**src/rtl/branch_predict_resolve_pkg.sv**
```systemverilog
// Shared definitions for the branch predict/resolve block.
//   - conditional-branch funct3 encodings
//   - 2-bit saturating direction-counter states and their reset value
//   - helpers: branch condition evaluation, counter next-state
package branch_predict_resolve_pkg;

   typedef enum logic [2:0] {
      F3_BEQ  = 3'b000,
      F3_BNE  = 3'b001,
      F3_BLT  = 3'b100,
      F3_BGE  = 3'b101,
      F3_BLTU = 3'b110,
      F3_BGEU = 3'b111
   } br_funct3_e;

   typedef enum logic [1:0] {
      CTR_STRONG_NT = 2'b00,
      CTR_WEAK_NT   = 2'b01,
      CTR_WEAK_T    = 2'b10,
      CTR_STRONG_T  = 2'b11
   } ctr_state_e;

   localparam ctr_state_e CTR_RESET = CTR_WEAK_NT;

   // LSB already carries the signed/unsigned less-than result for the type,
   // so the signed and unsigned variants share one rule. 010/011 never take.
   function automatic logic branch_cond(input logic [2:0] f3,
                                        input logic       zero,
                                        input logic       lsb);
      logic c;
      c = 1'b0;
      case (f3)
         F3_BEQ:           c = zero;
         F3_BNE:           c = ~zero;
         F3_BLT, F3_BLTU:  c = lsb;
         F3_BGE, F3_BGEU:  c = ~lsb;
         default:          c = 1'b0;
      endcase
      return c;
   endfunction

   function automatic ctr_state_e ctr_next(input ctr_state_e s,
                                           input logic       taken);
      ctr_state_e n;
      n = s;
      case (s)
         CTR_STRONG_NT: n = taken ? CTR_WEAK_NT  : CTR_STRONG_NT;
         CTR_WEAK_NT:   n = taken ? CTR_WEAK_T   : CTR_STRONG_NT;
         CTR_WEAK_T:    n = taken ? CTR_STRONG_T : CTR_WEAK_NT;
         CTR_STRONG_T:  n = taken ? CTR_STRONG_T : CTR_WEAK_T;
         default:       n = s;
      endcase
      return n;
   endfunction

endpackage

```
**src/rtl/branch_predict_resolve_bht_table.sv**
```systemverilog
// bht_table: DEPTH x 2-bit saturating direction counters.
// Ports:
//   clk_i, rst_i   clock, asynchronous active-high reset (all entries -> weak-NT)
//   rd_idx_i       asynchronous read index
//   rd_state_o     counter value at rd_idx_i (pre-update value, no bypass)
//   wr_en_i        apply one saturating update on the next rising edge
//   wr_idx_i       update index
//   wr_taken_i     1 = count up, 0 = count down
module bht_table
   import branch_predict_resolve_pkg::*;
#(
   parameter int unsigned DEPTH = 64,
   localparam int unsigned IDX_W = $clog2(DEPTH)
) (
   input  logic             clk_i,
   input  logic             rst_i,
   input  logic [IDX_W-1:0] rd_idx_i,
   output logic [1:0]       rd_state_o,
   input  logic             wr_en_i,
   input  logic [IDX_W-1:0] wr_idx_i,
   input  logic             wr_taken_i
);

   ctr_state_e ctr_q [DEPTH];
   ctr_state_e wr_state_d;

   always_comb begin
      wr_state_d = ctr_next(ctr_q[wr_idx_i], wr_taken_i);
      rd_state_o = ctr_q[rd_idx_i];
   end

   always_ff @(posedge clk_i or posedge rst_i) begin
      if (rst_i) begin
         ctr_q <= '{default: CTR_RESET};
      end else if (wr_en_i) begin
         ctr_q[wr_idx_i] <= wr_state_d;
      end
   end

endmodule

```
**src/rtl/branch_predict_resolve.sv**
```systemverilog
// branch_predict_resolve: decode-stage direction prediction from a BHT and
// execute-stage branch/jump resolution with redirect and a mispredict counter.
// Ports:
//   CLK, RST                 clock, asynchronous active-high reset
//   PCD / PredTakenD         decode lookup PC / predicted direction
//   ValidE, StallE           execute slot valid / held
//   JumpE, BranchE           unconditional jump / conditional branch
//   BranchTypeE, Zero, LSB   funct3 and ALU flags for the condition
//   PredTakenE               prediction carried with the execute instruction
//   PCE, PCTargetE, PCPlus4E execute PC, taken target, fall-through
//   RedirectE, RedirectPCE   restart fetch at RedirectPCE (combinational)
//   ClrStat, MispredCnt      clear / saturating redirect count
module branch_predict_resolve
   import branch_predict_resolve_pkg::*;
#(
   parameter int unsigned XLEN       = 32,
   parameter int unsigned BHT_DEPTH  = 64,
   parameter int unsigned PREDICT_EN = 1
) (
   input  logic            CLK,
   input  logic            RST,
   input  logic [XLEN-1:0] PCD,
   output logic            PredTakenD,
   input  logic            ValidE,
   input  logic            StallE,
   input  logic            JumpE,
   input  logic            BranchE,
   input  logic [2:0]      BranchTypeE,
   input  logic            Zero,
   input  logic            LSB,
   input  logic            PredTakenE,
   input  logic [XLEN-1:0] PCE,
   input  logic [XLEN-1:0] PCTargetE,
   input  logic [XLEN-1:0] PCPlus4E,
   output logic            RedirectE,
   output logic [XLEN-1:0] RedirectPCE,
   input  logic            ClrStat,
   output logic [15:0]     MispredCnt
);

   localparam int unsigned IDX_W = $clog2(BHT_DEPTH);

   logic        active;
   logic        cond;
   logic        actual_taken;
   logic        mispredict;
   logic [15:0] cnt_q, cnt_d;
   logic        unused_pc;

   // Only the index bits of the PCs reach the table.
   assign unused_pc = ^{PCD, PCE};

   always_comb begin
      active       = ValidE & ~StallE;
      cond         = branch_cond(BranchTypeE, Zero, LSB);
      actual_taken = active & ((BranchE & cond) | JumpE);
      mispredict   = active & BranchE & (actual_taken != PredTakenE);
      RedirectE    = (active & JumpE) | mispredict;
      RedirectPCE  = actual_taken ? PCTargetE : PCPlus4E;
   end

   if (PREDICT_EN != 0) begin : g_bht
      logic [1:0] rd_state;
      logic       wr_en;

      // A jump with BranchE also set is treated as a jump: no training.
      assign wr_en = active & BranchE & ~JumpE;

      bht_table #(
         .DEPTH (BHT_DEPTH)
      ) u_bht (
         .clk_i      (CLK),
         .rst_i      (RST),
         .rd_idx_i   (PCD[IDX_W+1:2]),
         .rd_state_o (rd_state),
         .wr_en_i    (wr_en),
         .wr_idx_i   (PCE[IDX_W+1:2]),
         .wr_taken_i (actual_taken)
      );

      assign PredTakenD = rd_state[1];
   end else begin : g_static
      assign PredTakenD = 1'b0;
   end

   always_comb begin
      cnt_d = cnt_q;
      if (ClrStat) begin
         cnt_d = '0;
      end else if (RedirectE && (cnt_q != '1)) begin
         cnt_d = cnt_q + 16'd1;
      end
   end

   always_ff @(posedge CLK or posedge RST) begin
      if (RST) begin
         cnt_q <= '0;
      end else begin
         cnt_q <= cnt_d;
      end
   end

   assign MispredCnt = cnt_q;

endmodule

```
**config.mk**
```make
export PLATFORM = asap7
export DESIGN_NAME = branch_predict_resolve
export DESIGN_NICKNAME = d
export VERILOG_FILES = /design/src/rtl/branch_predict_resolve_pkg.sv /design/src/rtl/branch_predict_resolve_bht_table.sv /design/src/rtl/branch_predict_resolve.sv
export SDC_FILE = /design/constraint.sdc
export NUM_CORES = 1
export LEC_CHECK = 0
export BUFFER_PORTS_ARGS = -buffer_cell BUFx2_ASAP7_75t_R
export CAP_MARGIN = 40
export CORE_MARGIN = 2.5
export CORE_UTILIZATION = 40
export CORNER = TC
export CTS_CLUSTER_DIAMETER = 50
export DETAILED_ROUTE_END_ITERATION = 10
export PLACE_DENSITY_LB_ADDON = 0.1
export SETUP_SLACK_MARGIN = 30.0
export SYNTH_ARGS = -nofsm -noshare
export SYNTH_HDL_FRONTEND = slang
export SYNTH_SLANG_ARGS = --single-unit
```
**constraint.sdc**
```tcl
# times in ps, capacitances in fF
create_clock -name CLK -period 2300 [get_ports CLK]
set_clock_uncertainty 20 [all_clocks]
set_input_delay 460 -clock CLK [delete_from_list [all_inputs] [get_ports CLK]]
set_output_delay 460 -clock CLK [all_outputs]
set_load 2 [all_outputs]
```
==> summary.md, run 1 <==
| Metric | Value |
|---|---|
| Fin crit period | `1269 ps` |
| Synth Cell Area | `144 µm²` |
| Pin count of the biggest net entering global routing | `79` |
| Remaining global-route overflow | `0` |
| Endpoints failing setup | `0` |
| Crit-path max FO | `17` |
| Pwr dens | `1100 nW/µm²` |
| Vias per cell | `7.65` |
| Post-synthesis register bit count | `144` |
| Register area share after synthesis | `38.0%` |
| CTS Root Cell | `BUFx4` |
| Status | `finished, final reports clean` |
| Critical Path End Type | `output pin` |
| CTS Buffer Depth | `2` |
| Slowest-stage cell, CP | `OA211x2` |
| Hold slack | `42.2 ps` |
| Starting Density | `40.8%` |
| Distinct cells, synth | `38` |
| CTS H-tree depth | `4` |
| Hold-fix buffers, CTS | `0` |
| Syn Inst Count | `1093` |
| Buf/Inv on CP | `3` |
| Fraction of registers with async set/reset | `100%` |
| Syn Area/Cell | `0.131 µm²` |
| Cell Chain, Critical Path | `BUFx2 -> INVx1 -> OA211x2 -> OR3x1 -> OA211x2 -> OR3x1 -> AND3x1 -> AO21x1 -> BUFx2` |
| Number of hold violations in the final report | `0` |
| Rows | `69` |
| Post-cts sizing count | `0` |
| Clock Sinks | `144` |
| Via Count | `11272` |
| Wire length per cell | `2.72 µm` |
| WL final | `4010 µm` |
| Leak Pwr | `0.129 µW` |
| Fmax | `788 MHz` |
| CTS tree | `built` |
| Antenna Nets Post-Route | `0` |
| Most used DFF post-synth | `DFFASRHQNx1` |
| CP startpoint kind | `input pin` |
| Final period util | `55.2%` |
| Vias in the first global route | `9878` |
| Die Footprint | `573 µm²` |
| Initial DRT Pass Iterations | `5` |
| Fin area | `162 µm²` |
| Setup Fix Bufs, Post-CTS | `0` |
| Req. time, crit path | `1820 ps` |
| Reg2reg start | `g_bht.u_bht.ctr_q[3]` |
| CTS buffer count | `17` |
| Crit Path Category | `input pin to output pin` |
| Top cell type by total area after synthesis | `DFFASRHQNx1` |
| Fin nets | `1464` |
| Clock latency at the later pin of the worst-skew pair | `88 ps` |
| Top cells by area, synth | `DFFASRHQNx1 38%, NAND2x1 7.4%, AND3x1 5.5%` |
| Worst-path clk slew | `17 ps` |
| HP Class | `register to register` |
| ANT cells | `0` |
| Yosys top cell area share | `38.0%` |
| Crit path from | `PCD[2]` |
| DP Wirelength | `2740 µm` |
| Slew Viols, Final | `0` |
| Remaining DRCs | `0` |
| RSZ-0062 raised after global routing | `no` |
| 1st-iter DRT viols | `232` |
| Layout cell share with drive strength beyond 1 | `35.2%` |
| Yosys warning total | `1` |
| Hold path start | `MispredCnt[15]` |
| Crit path DAT | `789 ps` |
| Chip height | `23.9 µm` |
| Die width | `23.9 µm` |
| Area Growth Syn to Fin | `12.9%` |
| First-pass GRT wire length | `5930 µm` |
| Total negative setup slack | `0 ps` |
| PortBufs | `138` |
| Placer's final routability congestion estimate | `0.562` |
| Worst slew pin tran | `249 ps` |
| Max IR drop VDD | `0.451 mV` |
| Relative slew slack | `22.2%` |
| Finished Core Util | `46.0%` |
| Max_cap viols | `0` |
| DP Area | `156 µm²` |
| I/O pin cnt | `191` |
| Core area | `352 µm²` |
| Gr usage total | `8.20%` |
| CP peak stage delay | `68 ps` |
| Delay-heaviest family, CP | `compound AO/OA/AOI/OAI gates` |
==> cell usage after synthesis (all sizes together), types with 16 or more instances <==
cell,count
OA211,41
DFFASRHQN,144
AND3,91
NOR2,70
OA21,73
AO21,115
OA22,16
AND2,68
INV,94
OR2,18
OAI22,19
BUF,77
OR3,78
NAND2,125
==> metrics by stage <==
step,setup WS (ps),total power [µW],std cells
global placement,1030,106,1439
detailed placement,1034,106,1442
finish,1031,178,1474
floorplan,1122,104,1236
CTS,1031,179,1474
global route,1020,183,1474
==> cell families after synthesis <==
group                    Yosys count  share of synthesized area (%)
AO/OA/AOI/OAI                    297                           22.8
XOR/XNOR                           6                          0.670
adder cells (fa/ha/maj)            2                          0.203
buffers and inverters            171                           8.92
flip-flops                       144                           38.0
other                              1                         0.0305
AND/OR/NAND/NOR                  472                           29.4
==> placed cells by master (no fill, tap or decap), types with 2 or more instances in the layout <==
cell	count
INVx6	2
AO21x2	60
CKINVDCx5p33	3
MAJx3	2
OR3x1	78
OAI22x1	19
BUFx3	3
OR2x2	18
AND2x2	66
AND4x1	3
OA22x2	16
BUFx2	139
AOI221x1	2
OA21x2	73
AO32x1	9
INVx1	93
NOR2x2	2
OAI21x1	9
NAND2x2	3
BUFx6f	2
OA31x2	2
AO21x1	55
XNOR2x2	6
OR5x1	5
INVx5	3
NOR2x1	68
AO22x1	4
BUFx10	19
AND3x1	91
AND2x4	2
TIEHIx1	144
OR4x1	13
AO221x1	2
INVx4	4
OA211x2	41
AOI21x1	3
DFFASRHQNx1	144
NAND2x1	122
==> power by group <==
group / total, µW / internal [µW] / switching [µW] / leakage, µW
combinational: 39.0 / 16.8 / 22.1 / 0.0943
sequential: 65.9 / 63.0 / 2.85 / 0.0272
clock: 73.0 / 38.8 / 34.2 / 0.00738
total: 178 / 119 / 59.2 / 0.129
==> worst reg2reg max path, stage by stage, from the launching register on <==
cell	delay, ps
DFFASRHQNx1	63
INVx1	15
AND2x2	22
AO32x1	31
OR4x1	37
AO22x1	28
OR5x1	53
MAJx3	82
OA21x2	81
==> per-layer routing <==
| layer | global-route usage (%) | routed length (µm) | vias to the layer above |
|---|---|---|---|
| M4 | 2.57 | 367 | 144 |
| M3 | 15.4 | 1830 | 713 |
| M2 | 19.4 | 1630 | 6353 |
| M6 | 0 | 0 | 0 |
| M1 | - | - | 4062 |
| M7 | 0 | 0 | - |
| M5 | 2.68 | 185 | 0 |
==> sequential cells by signal, summed over array words and instances, names as in the netlist <==
name,flops
MispredCnt,16
g_bht.u_bht.ctr_q,128
==> final timing paths <==
path                                           to  slack, ps  cells past startpoint
setup / recovery                       PredTakenD       1031                      9
hold / removal                     MispredCnt[15]         42                      1
setup reg to reg            g_bht.u_bht.ctr_q[61]       1856                      8
hold reg to reg                    MispredCnt[15]         42                      1
max in group asynchronous  g_bht.u_bht.ctr_q[118]       1667                      3
min in group asynchronous   g_bht.u_bht.ctr_q[13]        387                      2
==> final cells by class <==
| cell class | instances | area [µm²] |
|---|---|---|
| inverters | 94 | 4.16 |
| repair buffers | 145 | 11.1 |
| tie cells | 144 | 6.30 |
| clock buffers | 21 | 4.02 |
| fillers | 1952 | 190 |
| multi-input cells | 777 | 76.1 |
| flip-flops and latches | 144 | 54.6 |
| clock inverters | 11 | 1.76 |
| well taps | 138 | 4.02 |
(Power assumes the default switching activity.)
==> inputs of run 2 (changes only) <==
- ABC_AREA: not set -> 1
- clock period: 2300 -> 1190 ps (I/O delays scaled with it)
==> summary.md, run 2 <==
| Metric | Value |
|---|---|
| PortBufs | `138 (unchanged)` |
| DR WL M4 | `389 µm (was 367 µm)` |
| Endpoints failing setup | `0 (unchanged)` |
| Max IR drop VDD | `0.792 mV (was 0.451 mV)` |
| Slew Viols, Final | `0 (unchanged)` |
| Fraction of registers with async set/reset | `100% (unchanged)` |
| Req. time, crit path | `932 ps (was 1820 ps)` |
| Starting Density | `40.9% (was 40.8%)` |
| Placed Instances | `1614 (was 1442)` |
| Gr usage total | `7.91% (was 8.20%)` |
| Sequential share of power | `31.5% (was 37.0%)` |
| CTS Buffer Depth | `2 (unchanged)` |
| Internal power | `200 µW (was 119 µW)` |
| Initial DRT Pass Iterations | `4 (was 5)` |
| CTS buffer count | `17 (unchanged)` |
| Synth Cell Area | `158 µm² (was 144 µm²)` |
| Top cells by area, synth | `DFFASRHQNx1 35%, NOR2x1 14%, AOI21x1 12% (was DFFASRHQNx1 38%, NAND2x1 7.4%, AND3x1 5.5%)` |
| Commonest cells after routing, fill and taps aside | `258 x NOR2x1, 159 x INVx1, 157 x AOI21x1 (was 144 x DFFASRHQNx1, 144 x TIEHIx1, 139 x BUFx2)` |
| Post-synth top cells | `258 x NOR2x1, 160 x INVx1, 157 x AOI21x1 (was 144 x DFFASRHQNx1, 122 x NAND2x1, 94 x INVx1)` |
| Rows | `72 (was 69)` |
| Core area | `385 µm² (was 352 µm²)` |
| CTS H-tree depth | `4 (unchanged)` |
| Clock latency at the later pin of the worst-skew pair | `90 ps (was 88 ps)` |
| Remaining global-route overflow | `0 (unchanged)` |
| Most used DFF post-synth | `DFFASRHQNx1 (unchanged)` |
| Number of hold violations in the final report | `0 (unchanged)` |
| Layout cell share with drive strength beyond 1 | `21.2% (was 35.2%)` |
| Hold slack | `38.7 ps (was 42.2 ps)` |
| CTS Root Cell | `BUFx4 (unchanged)` |
| Logic pwr share | `24.2% (was 21.9%)` |
| M2 wire length | `1740 µm (was 1630 µm)` |
| Register area share after synthesis | `34.6% (was 38.0%)` |
| Fin area | `175 µm² (was 162 µm²)` |
| First-pass GRT wire length | `6010 µm (was 5930 µm)` |
| Syn Area/Cell | `0.127 µm² (was 0.131 µm²)` |
| Max reg flops | `128 (unchanged)` |
| Placer's final routability congestion estimate | `0.555 (was 0.562)` |
| Crit-path max FO | `33 (was 17)` |
| Post-synthesis register bit count | `144 (unchanged)` |
| Fin crit period | `871 ps` |
| HP Class | `register to register (unchanged)` |
| Hold-fix buffers, CTS | `0 (unchanged)` |
| Hold path start | `MispredCnt[1] (was MispredCnt[15])` |
| Switch Pwr | `109 µW (was 59.2 µW)` |
| Chip height | `24.9 µm (was 23.9 µm)` |
| Sw Ratio | `35.3% (was 33.3%)` |
| Finished Layout Cells | `1642 (was 1474)` |
| Remaining DRCs | `0 (unchanged)` |
| Top cell type by total area after synthesis | `DFFASRHQNx1 (unchanged)` |
| Worst slew pin tran | `239 ps (was 249 ps)` |
| Crit path DAT | `613 ps (was 789 ps)` |
| Die Footprint | `618 µm² (was 573 µm²)` |
| I/O pin cnt | `191 (unchanged)` |
| Distinct cells, synth | `32 (was 38)` |
| Critical Path End Type | `output pin (unchanged)` |
| Relative slew slack | `25.3% (was 22.2%)` |
| Register-to-Register Setup Slack | `787 ps (was 1856 ps)` |
| WL final | `4010 µm (about the same)` |
| Biggest register | `g_bht.u_bht.ctr_q (unchanged)` |
| Wire length per cell | `2.44 µm (was 2.72 µm)` |
| Status | `finished, final reports clean (unchanged)` |
| Setup Fix Bufs, Post-CTS | `0 (unchanged)` |
| Max_cap viols | `0 (unchanged)` |
| Total negative setup slack | `0 ps (unchanged)` |
| Clock share of power | `44.4% (was 41.0%)` |
| Crit Path Category | `input pin to output pin (unchanged)` |
| Fillers | `2192 (was 1952)` |
| Antenna Nets Post-Route | `0 (unchanged)` |
| DP Area | `170 µm² (was 156 µm²)` |
| Area Growth Syn to Fin | `11.1% (was 12.9%)` |
| Dominant cell by count in the synthesized netlist | `NOR2x1 (was DFFASRHQNx1)` |
| Pin count of the biggest net entering global routing | `81 (was 79)` |
| Fmax | `1150 MHz` |
| Die width | `24.9 µm (was 23.9 µm)` |
| CTS tree | `built (unchanged)` |
| Leak Pwr | `0.128 µW (was 0.129 µW)` |
| Final period util | `73.2%` |
| DP Wirelength | `2740 µm (about the same)` |
| FF-to-FF End | `g_bht.u_bht.ctr_q[47] (was g_bht.u_bht.ctr_q[61])` |
| Fin nets | `1630 (was 1464)` |
| ANT cells | `0 (unchanged)` |
| Pwr dens | `1770 nW/µm² (was 1100 nW/µm²)` |
| Most common cell after layout, fill and taps aside | `NOR2x1` |
| RSZ-0062 raised after global routing | `no (unchanged)` |
| DR WL M3 | `1800 µm (was 1830 µm)` |
| Worst-path clk slew | `15 ps (was 17 ps)` |
| Clock Sinks | `144 (unchanged)` |
| Vias in the first global route | `10035 (was 9878)` |
| Vias per cell | `6.92 (was 7.65)` |
| Post-cts sizing count | `0 (unchanged)` |
| Yosys top cell area share | `34.6% (was 38.0%)` |
| 1st-iter DRT viols | `186 (was 232)` |
| Hold depth | `1 (unchanged)` |
| R2r worst-path depth | `10 (was 8)` |
| Via Count | `11370 (was 11272)` |
| Worst Hold Endpoint | `MispredCnt[1] (was MispredCnt[15])` |
| Syn Inst Count | `1240 (was 1093)` |
| Yosys warning total | `1 (unchanged)` |
| CP startpoint kind | `input pin (unchanged)` |
| Reg2reg start | `g_bht.u_bht.ctr_q[63] (was g_bht.u_bht.ctr_q[3])` |
==> run 2: cell count changes in the layout (fill, tap and decap cells not counted), sizes merged, moves of 16 or more <==
cell and delta:
OAI21 +85, OA211 -41, NAND2 -66, OR2 -17, AND3 -35, OA21 -41, INV +69, AOI21 +154
AO21 -26, OR3 -73, NOR2 +192, OA22 -16
==> run 2: power groups by stage <==
stage	sequential [µW]	combinational (µW)	clock (µW)
6_report	97.5	74.9	137
5_1_grt	97.8	79.2	145
4_1_cts	97.5	75.4	140
3_5_place_dp	99.5	75.2	0
3_3_place_gp	99.5	74.7	0
2_1_floorplan	99.1	66.4	0
==> run 2: cell families after synthesis <==
group	Yosys count	synth area share, %
buffers and inverters	230	10.7
other	1	0.0277
XOR/XNOR	4	0.407
flip-flops	144	34.6
AND/OR/NAND/NOR	481	28.0
AO/OA/AOI/OAI	380	26.3
==> run 2: through the flow <==
stage | power (µW) | util [%] | setup WS [ps]
after floorplan | 166 | - | 276
after global placement | 174 | 44.1 | 323
after detailed placement | 175 | 44.2 | 325
after CTS | 313 | 45.5 | 324
after global routing | 322 | 45.5 | 306
final | 310 | 45.5 | 319
==> run 2: final cells by class <==
type	instances	area, µm²	share of cell area (%)
clock buffers	25	4.68	2.67
clock inverters	3	0.248	0.141
inverters	168	7.65	4.37
multi-input cells	865	86.2	49.2
flip-flops and latches	144	54.6	31.2
well taps	144	4.20	2.40
tie cells	144	6.30	3.60
repair buffers	149	11.3	6.43
==> run 2: worst max path at each step <==
stage,startpoint,end,slack (ps),cells after the start
finish,StallE,RedirectPCE[9],319,9
global route,StallE,RedirectPCE[9],306,9
CTS,StallE,RedirectPCE[9],324,9
detailed placement,StallE,RedirectPCE[9],325,9
global placement,StallE,RedirectPCE[9],323,9
floorplan,RST,g_bht.u_bht.ctr_q[0],276,1
==> run 2: routing by layer <==
metal / vias to the layer above / part of all wire (%) / GRT usage (%)
M1: 4318 / - / -
M7: - / 0 / 0
M6: 0 / 0 / 0
M5: 0 / 2.0 / 1.84
M2: 6439 / 43 / 19.8
M3: 572 / 45 / 14.4
M4: 41 / 9.7 / 2.69
==> run 2: worst max-delay path: stages <==
cell	delay, ps
BUFx2	17
INVx1	8
AND3x1	68
NAND2x1	17
BUFx3	41
AND2x2	45
INVx1	97
AO21x1	41
BUFx2	24
==> inputs of run 3 (changes only) <==
- clock period: 1190 -> 904 ps (I/O delays scaled with it)
==> summary.md, run 3 (synthesis gave the netlist of run 2 again) <==
| Metric | Value |
|---|---|
| Fin nets | `1629 (was 1630)` |
| Logic pwr share | `23.9% (was 24.2%)` |
| Rows | `72 (unchanged)` |
| PortBufs | `138 (unchanged)` |
| Relative slew slack | `29.5% (was 25.3%)` |
| Remaining DRCs | `0 (unchanged)` |
| Clock Sinks | `144 (unchanged)` |
| CTS tree | `built (unchanged)` |
| Via Count | `11192 (was 11370)` |
| 1st-iter DRT viols | `144 (was 186)` |
| Finished Core Util | `45.5% (about the same)` |
| Crit path from | `PCD[3] (was StallE)` |
| Max Used Layer | `M5 (unchanged)` |
| Number of hold violations in the final report | `0 (unchanged)` |
| Placer's final routability congestion estimate | `0.550 (was 0.555)` |
| Fin crit period | `704 ps` |
| FF-to-FF End | `g_bht.u_bht.ctr_q[123] (was g_bht.u_bht.ctr_q[47])` |
| CP peak stage delay | `88 ps (was 97 ps)` |
| Layout cell share with drive strength beyond 1 | `21.3% (was 21.2%)` |
| Fmax | `1420 MHz` |
| Most common cell after layout, fill and taps aside | `NOR2x1 (unchanged)` |
| Gr usage total | `7.82% (was 7.91%)` |
| Internal power | `264 µW (was 200 µW)` |
| CP Capture Point | `PredTakenD (was RedirectPCE[9])` |
| Cell Chain, Critical Path | `BUFx2 -> INVx1 -> AO21x1 -> OAI22x1 -> OA21x2 -> OAI21x1 -> AND2x2 -> AO21x1 -> OAI21x1 -> BUFx2 (was BUFx2 -> INVx1 -> AND3x1 -> NAND2x1 -> BUFx3 -> AND2x2 -> INVx1 -> AO21x1 -> BUFx2)` |
| Clock latency at the later pin of the worst-skew pair | `87 ps (was 90 ps)` |
| Die Footprint | `618 µm² (unchanged)` |
| CTS H-tree depth | `4 (unchanged)` |
| Crit Path Category | `input pin to output pin (unchanged)` |
| Reg2reg start | `g_bht.u_bht.ctr_q[39] (was g_bht.u_bht.ctr_q[63])` |
| Area Growth Syn to Fin | `11.1% (about the same)` |
| Clock share of power | `44.9% (was 44.4%)` |
| Setup Fix Bufs, Post-CTS | `0 (unchanged)` |
| Endpoints failing setup | `0 (unchanged)` |
| First-pass GRT wire length | `6020 µm (was 6010 µm)` |
| Crit-path max FO | `17 (was 33)` |
| Crit path DAT | `503 ps (was 613 ps)` |
| Sequential share of power | `31.2% (was 31.5%)` |
| Delay-heaviest family, CP | `buffers and inverters (unchanged)` |
| Slew Viols, Final | `0 (unchanged)` |
| Starting Density | `40.9% (unchanged)` |
| Antenna Nets Post-Route | `0 (unchanged)` |
| CTS Buffer Depth | `2 (unchanged)` |
| HP Class | `register to register (unchanged)` |
| M2 wire length | `1720 µm (was 1740 µm)` |
| Core area | `385 µm² (unchanged)` |
| Chip height | `24.9 µm (unchanged)` |
| Sw Ratio | `35.8% (was 35.3%)` |
| Vias in the first global route | `10193 (was 10035)` |
| Max IR drop VDD | `1.30 mV (was 0.792 mV)` |
| Hold slack | `38.6 ps (was 38.7 ps)` |
| DP Wirelength | `2710 µm (was 2740 µm)` |
| Worst slew pin tran | `226 ps (was 239 ps)` |
| Pin count of the biggest net entering global routing | `78 (was 81)` |
| Vias per cell | `6.81 (was 6.92)` |
| Wire length per cell | `2.43 µm (was 2.44 µm)` |
| Commonest cells after routing, fill and taps aside | `258 x NOR2x1, 159 x INVx1, 157 x AOI21x1 (unchanged)` |
| Req. time, crit path | `703 ps (was 932 ps)` |
| Register-to-Register Setup Slack | `517 ps (was 787 ps)` |
| CTS Root Cell | `BUFx4 (unchanged)` |
| Fillers | `2081 (was 2192)` |
| Critical Path End Type | `output pin (unchanged)` |
| Final period util | `77.9%` |
| Initial DRT Pass Iterations | `4 (unchanged)` |
| Area occupied by multi-input gates | `86.2 µm² (unchanged)` |
| Slowest-stage cell, CP | `INVx1 (unchanged)` |
| Hold depth | `1 (unchanged)` |
| Remaining global-route overflow | `0 (unchanged)` |
| Buf/Inv on CP | `3 (was 5)` |
| Switch Pwr | `147 µW (was 109 µW)` |
| R2r worst-path depth | `10 (unchanged)` |
| Reg area | `54.6 µm² (unchanged)` |
| Critical Path Stages | `10 (was 9)` |
| Die width | `24.9 µm (unchanged)` |
| WL final | `4000 µm (was 4010 µm)` |
| Total negative setup slack | `0 ps (unchanged)` |
| RSZ-0062 raised after global routing | `no (unchanged)` |
| ANT cells | `0 (unchanged)` |
| CP startpoint kind | `input pin (unchanged)` |
| CTS buffer count | `17 (unchanged)` |
| Biggest register | `g_bht.u_bht.ctr_q (unchanged)` |
| Status | `finished, final reports clean (unchanged)` |
| DR WL M3 | `1810 µm (was 1800 µm)` |
| Max reg flops | `128 (unchanged)` |
| Pwr dens | `2350 nW/µm² (was 1770 nW/µm²)` |
| Worst-path clk slew | `15 ps (about the same)` |
| I/O pin cnt | `191 (unchanged)` |
| Max_cap viols | `0 (unchanged)` |
| DR WL M4 | `377 µm (was 389 µm)` |
| Leak Pwr | `0.128 µW (about the same)` |
| Post-cts sizing count | `0 (unchanged)` |
| Hold-fix buffers, CTS | `0 (unchanged)` |
## run 3: cell type report
class | instances | share of cell area (%)
Clock buffer | 24 | 2.63
Clock inverter | 7 | 0.316
Inverter | 168 | 4.37
Multi-Input combinational cell | 865 | 49.2
Sequential cell | 144 | 31.2
Tap cell | 144 | 2.40
Tie cell | 144 | 3.59
Timing Repair Buffer | 148 | 6.32
## run 3: layer usage
metal / vias to the layer above / GRT usage [%]
M1: 4319 / -
M2: 6283 / 19.3
M3: 545 / 14.7
M4: 45 / 2.26
M5: 0 / 1.84
M6: 0 / 0
M7: - / 0
## run 3: worst min-delay path by stage
stage / to / startpoint / slack [ps]
floorplan: MispredCnt[1] / MispredCnt[1] / 36
global placement: MispredCnt[1] / MispredCnt[1] / 38
detailed placement: MispredCnt[1] / MispredCnt[1] / 39
CTS: MispredCnt[1] / MispredCnt[1] / 39
global route: MispredCnt[1] / MispredCnt[1] / 40
finish: MispredCnt[1] / MispredCnt[1] / 39
## run 3: per-stage QoR
| stage | std cells | instance area [µm²] | setup WS, ps | power (µW) |
|---|---|---|---|---|
| floorplan | 1383 | 164 | 46.7 | 218 |
| global route | 1644 | 175 | 186 | 426 |
| detailed placement | 1613 | 170 | 188 | 230 |
| CTS | 1644 | 175 | 200 | 415 |
| finish | 1644 | 175 | 200 | 411 |
| global placement | 1613 | 170 | 196 | 229 |
## run 3: power groups by stage
stage | combinational, µW | sequential, µW | clock (µW)
after floorplan | 87.3 | 130 | 0
after global placement | 98.3 | 131 | 0
after detailed placement | 98.8 | 131 | 0
after CTS | 99.1 | 128 | 187
after global routing | 104 | 129 | 193
final | 98.4 | 128 | 185
